[config.mk]
export PLATFORM = ihp-sg13g2
export DESIGN_NAME = cache_refill_ctrl
export DESIGN_NICKNAME = d
export VERILOG_FILES = /design/src/rtl/refill_pkg.sv /design/src/rtl/refill_watchdog.sv /design/src/rtl/cache_refill_ctrl.sv
export SDC_FILE = /design/constraint.sdc
export NUM_CORES = 1
export LEC_CHECK = 0
export BUFFER_PORTS_ARGS = -buffer_cell sg13g2_buf_2
export CAP_MARGIN = 15
export CORE_MARGIN = 22
export CORE_UTILIZATION = 51
export CTS_BUF_LIST = sg13g2_buf_4
export DETAILED_ROUTE_END_ITERATION = 10
export PLACE_DENSITY = 0.81
export SLEW_MARGIN = 15
export SYNTH_ARGS = -nofsm -noshare
export SYNTH_HDL_FRONTEND = slang
export SYNTH_SLANG_ARGS = --single-unit
[constraint.sdc]
create_clock -name clock -period 3.9 [get_ports clock]
set_clock_uncertainty 0.2 [all_clocks]
set_input_delay 0.585 -clock clock [delete_from_list [all_inputs] [get_ports clock]]
set_output_delay 0.585 -clock clock [all_outputs]
set_load 0.01 [all_outputs]
[src/rtl/refill_pkg.sv]
// Shared constants, state encoding and field widths for the cache line-fill controller.
package refill_pkg;

  localparam int BLOCK_WIDTH    = 8;
  localparam int OFFSET_BITS    = 3;
  localparam int INDEX_BITS     = 6;
  localparam int TIMEOUT_CYCLES = 255;
  localparam int TAG_BITS       = 32 - OFFSET_BITS - INDEX_BITS;

  typedef enum logic [1:0] {
    IDLE = 2'd0,
    REQ  = 2'd1,
    FILL = 2'd2,
    GAP  = 2'd3
  } refill_state_t;

endpackage

[src/rtl/refill_watchdog.sv]
// Idle-cycle watchdog: counts while running, restarts on every beat, flags expiry.
module refill_watchdog
  import refill_pkg::*;
#(
  parameter int LIMIT = TIMEOUT_CYCLES
) (
  input  logic clock,
  input  logic rst,
  input  logic run,
  input  logic beat,
  output logic expired
);

  localparam int W = $clog2(LIMIT + 1);

  logic [W-1:0] count;

  always_ff @(posedge clock) begin
    if (rst || !run || beat) begin
      count <= '0;
    end else begin
      count <= count + W'(1);
    end
  end

  // Fires on the LIMIT-th consecutive beat-free cycle so the abort lands LIMIT cycles after the request.
  assign expired = run && !beat && (count == W'(LIMIT - 1));

endmodule

[src/rtl/cache_refill_ctrl.sv]
// Line-fill initiator: one block read per miss, writes beats into the data RAM,
// validates the tag on the last beat, forwards the critical word, aborts on DRAM timeout.
module cache_refill_ctrl
  import refill_pkg::*;
(
  input  logic                   clock,
  input  logic                   rst,
  input  logic                   miss_req,
  input  logic [31:0]            miss_address,
  output logic                   refill_busy,
  output logic                   refill_done,
  output logic                   refill_err,
  output logic                   crit_vld,
  output logic [31:0]            crit_data,
  output logic                   dram_rd_req,
  output logic [31:0]            dram_rd_address,
  input  logic                   dram_rd_vld,
  input  logic [31:0]            dram_rd_data,
  output logic                   line_wr_en,
  output logic [INDEX_BITS-1:0]  line_wr_index,
  output logic [OFFSET_BITS-1:0] line_wr_word,
  output logic [31:0]            line_wr_data,
  output logic                   tag_wr_en,
  output logic [TAG_BITS-1:0]    tag_wr_tag,
  output logic [1:0]             dbg_state
);

  refill_state_t          state, state_n;
  logic [31:0]            addr_q;
  logic [OFFSET_BITS-1:0] beat_cnt;
  logic                   active, beat, last_beat, expired, accept, is_crit;

  // Handshake: dram_rd_req is a level held from REQ through FILL; each cycle with
  // dram_rd_vld=1 in those states is one beat, consumed unconditionally (no back-pressure).
  assign active    = (state == REQ) || (state == FILL);
  assign beat      = active && dram_rd_vld;
  assign last_beat = beat && (beat_cnt == OFFSET_BITS'(BLOCK_WIDTH - 1));
  assign is_crit   = (beat_cnt == addr_q[OFFSET_BITS-1:0]);

  refill_watchdog #(.LIMIT(TIMEOUT_CYCLES)) u_watchdog (
    .clock   (clock),
    .rst     (rst),
    .run     (active),
    .beat    (beat),
    .expired (expired)
  );

  always_ff @(posedge clock) begin
    if (rst) begin
      state <= IDLE;
    end else begin
      state <= state_n;
    end
  end

  always_comb begin
    state_n = state;
    accept  = 1'b0;
    case (state)
      IDLE: begin
        if (miss_req) begin
          state_n = REQ;
          accept  = 1'b1;
        end
      end
      REQ, FILL: begin
        if (last_beat) begin
          state_n = GAP;
        end else if (beat) begin
          state_n = FILL;
        end else if (expired) begin
          state_n = GAP;
        end
      end
      GAP:     state_n = IDLE;
      default: state_n = IDLE;
    endcase
  end

  always_ff @(posedge clock) begin
    if (rst) begin
      addr_q       <= '0;
      beat_cnt     <= '0;
      line_wr_en   <= 1'b0;
      line_wr_word <= '0;
      line_wr_data <= '0;
      crit_vld     <= 1'b0;
      crit_data    <= '0;
      tag_wr_en    <= 1'b0;
      tag_wr_tag   <= '0;
      refill_done  <= 1'b0;
      refill_err   <= 1'b0;
    end else begin
      line_wr_en  <= beat;
      crit_vld    <= beat && is_crit;
      tag_wr_en   <= last_beat;
      refill_done <= last_beat;
      refill_err  <= expired;
      if (accept) begin
        addr_q   <= miss_address;
        beat_cnt <= '0;
      end
      if (beat) begin
        line_wr_word <= beat_cnt;
        line_wr_data <= dram_rd_data;
        beat_cnt     <= beat_cnt + OFFSET_BITS'(1);
        if (is_crit) begin
          crit_data <= dram_rd_data;
        end
      end
      if (last_beat) begin
        tag_wr_tag <= addr_q[31:OFFSET_BITS+INDEX_BITS];
      end
    end
  end

  assign dram_rd_req     = active;
  assign dram_rd_address = {addr_q[31:OFFSET_BITS], {OFFSET_BITS{1'b0}}};
  assign line_wr_index   = addr_q[OFFSET_BITS+INDEX_BITS-1:OFFSET_BITS];
  assign refill_busy     = (state != IDLE);
  assign dbg_state       = state;

endmodule

==> key figures, run 1 <==
Clock network
  • # hold bufs at CTS: 0
  • Num CTS Buffers: 49
  • CTS max path bufs: 3
  • CTS resizes: 0
  • Worst-Skew Late Latency: 0.38 ns
  • Clock-pin slew on the worst setup and hold paths: 0.04 ns
  • Root buffer cell: buf_4
  • CTS tree: built
  • Post-CTS Setup Inserts: 0
  • CTS sink cnt: 139
  • H-tree depth: 5

Worst setup path
  • Worst setup SP type: flip-flop
  • CP required: 3.96 ns
  • Worst reg2reg path depth: 7
  • FF-to-FF Start: dbg_state[1]$_SDFFE_PP0P_
  • Crit Path Category: flip-flop to flip-flop
  • Crit path launch: dbg_state[1]$_SDFFE_PP0P_
  • Crit path DAT: 2.24 ns
  • CP endpoint kind: flip-flop
  • Worst Path Max Fanout: 8

STA
  • Rel. slew slack: 0.810
  • Unrepaired setup endpoints after global routing: false
  • Final worst path period need: 2.18 ns
  • Max-fanout violation count: 1
  • Setup TNS Final: 0 ns
  • Min Hold Slack: 0.0965 ns
  • Final setup viols: 0
  • Tcrit/Tclk final: 0.559
  • Slew at the pin with the worst max-slew slack: 0.477 ns
  • Final WS setup: 1.72 ns
  • Peak Freq: 458 MHz
  • Hold Vio Cnt, Final: 0
  • Final Max Tran Viols: 0

Placed design
  • Input/output buffers: 201
  • RePlAce Congestion: 0.585
  • Post-Place Setup Slack: 1.62 ns
  • Detail Placement HPWL: 20.2 mm

Layout
  • Layout cell share with drive strength beyond 1: 0.247
  • Inserted Diodes: 0
  • Layout net count: 1089
  • Fillcell total: 1098
  • Area Growth Syn to Fin: 27.6%

Floorplan
  • Number of tapcells: 0
  • Die Width: 195 um
  • IO Pins: 205
  • Num rows: 39
  • Die area: 0.0380 mm^2
  • Starting Density: 0.522
  • Die height: 195 um
  • Core Box Area: 0.0222 mm^2

Worst hold path
  • Hold Startpoint: line_wr_data[8]$_SDFFE_PP0P_
  • Hold WC Path Type: flip-flop to flip-flop
  • Hold Path Depth: 2

Global routing
  • Total global routing track utilization: 0.0873
  • Total congestion overflow: 0
  • Largest net degree at the start of global routing: 17
  • Initial antenna violation count: 0
  • Vias in the first global route: 5314
  • First-pass GRT wire length: 37.7 mm

Synthesis
  • Cells after synthesis: 660
  • Distinct cells, synth: 32
  • Synth Area per Inst: 17.6 um^2
  • Post-Syn Area: 0.0116 mm^2
  • Flops & latches, synth: 139
  • YS warnings: 1
  • Sequential share of the synthesized area: 0.587

Detailed routing
  • Drt total wl: 25.0 mm
  • Avg Vias per Cell: 4.95
  • Initial detailed-routing violation count: 224
  • Via count: 5098
  • WL per Instance: 24.3 um
  • Drt first pass iters: 4
  • Drc violations: 0
  • Post-route ant nets: 0

Run status
  • Failing checks: max-fanout violations
  • Status: finished with violations

Power
  • Cell Pwr Density: 212 mW/mm^2
  • Pleak: 538 nW
  • IR drop worst, VDD: 2.31 mV

Run
  • Max Cap Viol: 0
path summary, 6_finish.rpt:
path / endpoint / slack [ns]
max: crit_data[26]$_SDFFE_PP0P_ / 1.72
min reg2reg: line_wr_data[8]$_SDFFE_PP0P_ / 0.1
max reg2reg: crit_data[26]$_SDFFE_PP0P_ / 1.72
min: line_wr_data[8]$_SDFFE_PP0P_ / 0.1
layout make-up:
| class | count | area, um^2 | share of cell area |
|---|---|---|---|
| flip-flops and latches | 139 | 6810 | 0.460 |
| multi-input cells | 428 | 3940 | 0.266 |
| repair buffers | 258 | 2240 | 0.151 |
| tie cells | 142 | 1030 | 0.0696 |
| clock buffers | 49 | 711 | 0.0480 |
| clock inverters | 11 | 59.9 | 0.00404 |
| inverters | 3 | 21.8 | 0.00147 |
power by group:
group          switching, mW  total (mW)  internal [mW]
clock network          0.371       0.838          0.466
logic                  0.145       0.260          0.115
registers             0.0261        2.03           2.01
total                  0.542        3.13           2.59
per-stage QoR:
stage	util	instances	power, mW	cell area [um^2]
after floorplan	-	800	2.22	12600
after global placement	0.632	970	2.31	14000
after detailed placement	0.632	970	2.32	14000
after CTS	0.667	1030	3.14	14800
after global routing	0.667	1030	3.25	14800
final	0.667	1030	3.13	14800
synthesized netlist by cell type (all sizes together):
library cell / number / area, um^2
inv: 3 / 21.8
nand2b: 1 / 9.07
tiehi: 1 / 7.26
tielo: 1 / 7.26
buf: 88 / 820
a22oi: 1 / 10.8
nand3: 5 / 45.4
nand3b: 2 / 25.4
a21oi: 94 / 853
or2: 1 / 9.07
and2: 1 / 9.07
o21ai: 3 / 27.2
mux2: 32 / 581
nor3: 5 / 52.6
nand4: 3 / 32.7
a21o: 1 / 12.7
dfrbpq: 139 / 6810
nor2b: 68 / 617
nand2: 184 / 1340
xor2: 9 / 131
or3: 2 / 25.4
nor4: 1 / 21.8
nor2: 11 / 79.8
xnor2: 3 / 43.5
and4: 1 / 14.5
per-layer routing:
metal | track usage | routed length (um) | up-vias
Metal2 | 0.233 | 14300 | 2261
Metal5 | 0 | 0 | -
Metal4 | 0 | 292 | 0
Metal3 | 0.128 | 10400 | 53
Metal1 | - | - | 2784
logic make-up after synthesis:
group	count (synthesis)	share of synthesized area
other	2	0.00125
muxes	32	0.0500
and+or+nand+nor	285	0.197
xor gates and xnor gates	12	0.0150
DFF	139	0.587
AOI/OAI and AO/OA	99	0.0779
buffers and inverters	91	0.0725
critical path: stages (launching register included):
cell,delay [ns]
dfrbpq_1,0.25
xnor2_1,0.23
inv_4,0.07
nand2_2,0.13
nor4_2,0.45
buf_1,0.27
buf_1,0.25
mux2_1,0.21
registers in the layout (all words and copies together), names as in the netlist:
signal and cells:
u_watchdog.count 8, line_wr_word 3, line_wr_data 32, beat_cnt 3, crit_data 32, crit_vld 1
tag_wr_en 1, addr_q 32, dbg_state 2, refill_err 1, tag_wr_tag 23, line_wr_en 1
placed cells by master, fill, tap and decap left out, types with 4 or more instances in the layout:
cell / Yosys / routed
a21oi_1: 94 / 94
mux2_1: 32 / 32
buf_1: 68 / 57
nor2b_1: 68 / 68
inv_1: 2 / 13
nand3_1: 5 / 5
buf_2: 12 / 201
nor3_1: 4 / 4
nand2_1: 183 / 183
tiehi: 1 / 139
buf_4: 4 / 49
xor2_1: 9 / 9
dfrbpq_1: 139 / 139
nor2_1: 11 / 11
Note: power is estimated with default switching activity, not from simulation.
==> inputs of run 2 (changes only) <==
--- a/config.mk
+++ b/config.mk
@@ -5,13 +5,14 @@
 export SDC_FILE = /design/constraint.sdc
 export NUM_CORES = 1
 export LEC_CHECK = 0
+export ABC_AREA = 1
 export BUFFER_PORTS_ARGS = -buffer_cell sg13g2_buf_2
 export CAP_MARGIN = 15
 export CORE_MARGIN = 22
-export CORE_UTILIZATION = 51
+export CORE_UTILIZATION = 48
 export CTS_BUF_LIST = sg13g2_buf_4
 export DETAILED_ROUTE_END_ITERATION = 10
-export PLACE_DENSITY = 0.81
+export PLACE_DENSITY = 0.8
 export SLEW_MARGIN = 15
 export SYNTH_ARGS = -nofsm -noshare
 export SYNTH_HDL_FRONTEND = slang
==> constraint.sdc (replaced) <==
create_clock -name clock -period 2 [get_ports clock]
set_clock_uncertainty 0.2 [all_clocks]
set_input_delay 0.3 -clock clock [delete_from_list [all_inputs] [get_ports clock]]
set_output_delay 0.3 -clock clock [all_outputs]
set_load 0.01 [all_outputs]
==> run 2 against run 1 <==
Net effect:
- the run still ends with max-fanout violations unresolved
- largest power group unchanged
- combinational power grew to 5.7 times the previous value
- largest cell class unchanged
- clock-buffer cell count is the same
- wire length grew 10%
- sequential power grew 120%
- utilization grew 0.56 points
- non-clock buffer count grew 85
==> key figures, run 2 <==
Worst setup path
  • Worst Path Max Fanout: 8
  • R2r setup slk: 0.44 ns
  • Crit path DAT: 1.67 ns
  • CP required: 2.06 ns
  • FF-to-FF Start: beat_cnt[0]$_SDFFE_PP0P_
  • Worst setup path end: line_wr_data[20]$_SDFFE_PP0P_
  • Crit path launch: dram_rd_vld
  • RR Endpoint: crit_data[29]$_SDFFE_PP0P_
  • Worst reg2reg path depth: 6
  • CP endpoint kind: flip-flop
  • Crit Path Category: input pin to flip-flop
  • Worst setup SP type: input pin

Power
  • IR drop worst, VDD: 4.90 mV
  • NetSw: 1.65 mW
  • Clk network pwr share: 0.216
  • Reg power frac: 0.586
  • Pleak: 608 nW
  • Internal: 5.92 mW
  • Cell Pwr Density: 466 mW/mm^2
  • Comb pwr share: 0.197
  • Sw Share: 0.218

Layout
  • Most frequent cells in the layout: buf_2, dfrbpq_1, tiehi
  • Inserted Diodes: 0
  • Layout net count: 1219
  • Layout cell share with drive strength beyond 1: 0.278
  • Most common cell after layout, fill and taps aside: buf_2
  • Area Growth Syn to Fin: 38.9%
  • Largest regs: addr_q: 32 flops, crit_data: 32 flops, line_wr_data: 32 flops
  • Fin util: 0.672

Clock network
  • Root buffer cell: buf_4
  • Clock-pin slew on the worst setup and hold paths: 0.04 ns
  • Num CTS Buffers: 49
  • H-tree depth: 5
  • CTS resizes: 0
  • CTS tree: built
  • CTS max path bufs: 3
  • CTS sink cnt: 139
  • # hold bufs at CTS: 66
  • Post-CTS Setup Inserts: 0
  • Worst-Skew Late Latency: 0.39 ns

Placed design
  • Detail Placement HPWL: 20.5 mm
  • RePlAce Congestion: 0.570
  • Input/output buffers: 201

STA
  • Min Hold Slack: 0.0466 ns
  • Peak Freq: 619 MHz
  • Max-fanout violation count: 1
  • Slew at the pin with the worst max-slew slack: 0.321 ns
  • Final setup viols: 0
  • Final Max Tran Viols: 0
  • Unrepaired setup endpoints after global routing: false
  • Setup TNS Final: 0 ns
  • Hold Vio Cnt, Final: 0
  • Rel. slew slack: 0.872
  • Tcrit/Tclk final: 0.808
  • Final worst path period need: 1.62 ns

Synthesis
  • Main flop type after synthesis: dfrbpq_1
  • Top cells by area, synth: dfrbpq_1, a21oi_1, o21ai_1
  • Post-Syn Area: 0.0117 mm^2
  • Post-synth top area share: 0.582
  • Most common cell in the netlist: dfrbpq_1
  • Flops & latches, synth: 139
  • Cells after synthesis: 702
  • YS warnings: 1
  • Sequential share of the synthesized area: 0.582
  • Leading area contributor after synthesis: dfrbpq_1
  • Synth Area per Inst: 16.7 um^2
  • Post-synth top cells: dfrbpq_1, inv_1, a21oi_1
  • Distinct cells, synth: 24

Floorplan
  • Num rows: 41
  • Starting Density: 0.484
  • Die height: 200 um
  • IO Pins: 205
  • Die Width: 200 um
  • Core Box Area: 0.0242 mm^2
  • Number of tapcells: 0
  • Die area: 0.0401 mm^2

Detailed routing
  • Drc violations: 0
  • Drt total wl: 27.6 mm
  • Initial detailed-routing violation count: 252
  • Via count: 5662
  • Post-route ant nets: 0
  • Avg Vias per Cell: 4.88
  • Drt first pass iters: 4
  • WL per Instance: 23.8 um

Global routing
  • Total global routing track utilization: 0.0928
  • Total congestion overflow: 0
  • Vias in the first global route: 5886
  • Largest net degree at the start of global routing: 17
  • First-pass GRT wire length: 41.5 mm
  • Initial antenna violation count: 0

Run status
  • Failing checks: max-fanout violations
  • Status: finished with violations

Run
  • Max Cap Viol: 0

Worst hold path
  • Hold WC Path Type: input pin to flip-flop
  • Hold Path Depth: 3
## run 2: worst max-delay path, stage by stage
cell           delay [ns]
dlygate4sd3_1        0.36
buf_2                0.08
nor2b_2              0.11
nand2_2              0.11
inv_1                0.22
buf_8                0.15
buf_1                0.16
o21ai_1              0.10
a21oi_1              0.07
## run 2: metal layers
metal,track usage,vias up,wire length (um)
Metal4,0,0,637
Metal5,0,-,0
Metal2,0.238,2467,14800
Metal1,-,3080,-
Metal3,0.144,115,12100
## run 2: worst min-delay path by stage
stage | from | to | slack [ns]
final | rst | tag_wr_tag[22]$_SDFFE_PP0P_ | 0.05
after global routing | rst | tag_wr_tag[22]$_SDFFE_PP0P_ | 0.03
after CTS | rst | tag_wr_tag[22]$_SDFFE_PP0P_ | 0.03
after detailed placement | u_watchdog.count[0]$_SDFF_PP0_ | u_watchdog.count[0]$_SDFF_PP0_ | 0.08
after global placement | u_watchdog.count[6]$_SDFF_PP0_ | u_watchdog.count[6]$_SDFF_PP0_ | 0.08
after floorplan | u_watchdog.count[0]$_SDFF_PP0_ | u_watchdog.count[0]$_SDFF_PP0_ | 0.06
## run 2: cell families (layout without fill, tap and decap cells)
logic type / after synthesis / after routing / share of synthesized area
flops: 139 / 139 / 0.582
xor+xnor: 5 / 5 / 0.00620
other cells: 2 / 142 / 0.00124
buf+inv: 161 / 479 / 0.0986
simple gates: 259 / 259 / 0.207
compound gates: 136 / 136 / 0.105
## run 2: power by group through the flow
stage	registers [mW]	clock network, mW	logic, mW
4_1_cts	4.44	1.67	1.49
3_5_place_dp	4.48	0	1.40
5_1_grt	4.47	1.81	1.64
2_1_floorplan	4.48	0	0.856
6_report	4.43	1.64	1.49
3_3_place_gp	4.47	0	1.37
## run 2: final cells by class
class	count	area, um^2
Multi-Input combinational cell	400	3720
Timing Repair Buffer	343	3500
Clock buffer	49	711
Inverter	76	415
Clock inverter	11	59.9
Tie cell	142	1030
Sequential cell	139	6810
Fill cell	1166	7930
## run 2: through the flow
step	instance area [um^2]	instances	setup slack, ns	total power [mW]
2_1_floorplan	12700	842	0.673	5.34
3_3_place_gp	14400	1034	0.421	5.84
3_5_place_dp	14400	1034	0.377	5.88
4_1_cts	16200	1160	0.402	7.60
5_1_grt	16200	1160	0.332	7.92
6_report	16200	1160	0.384	7.57
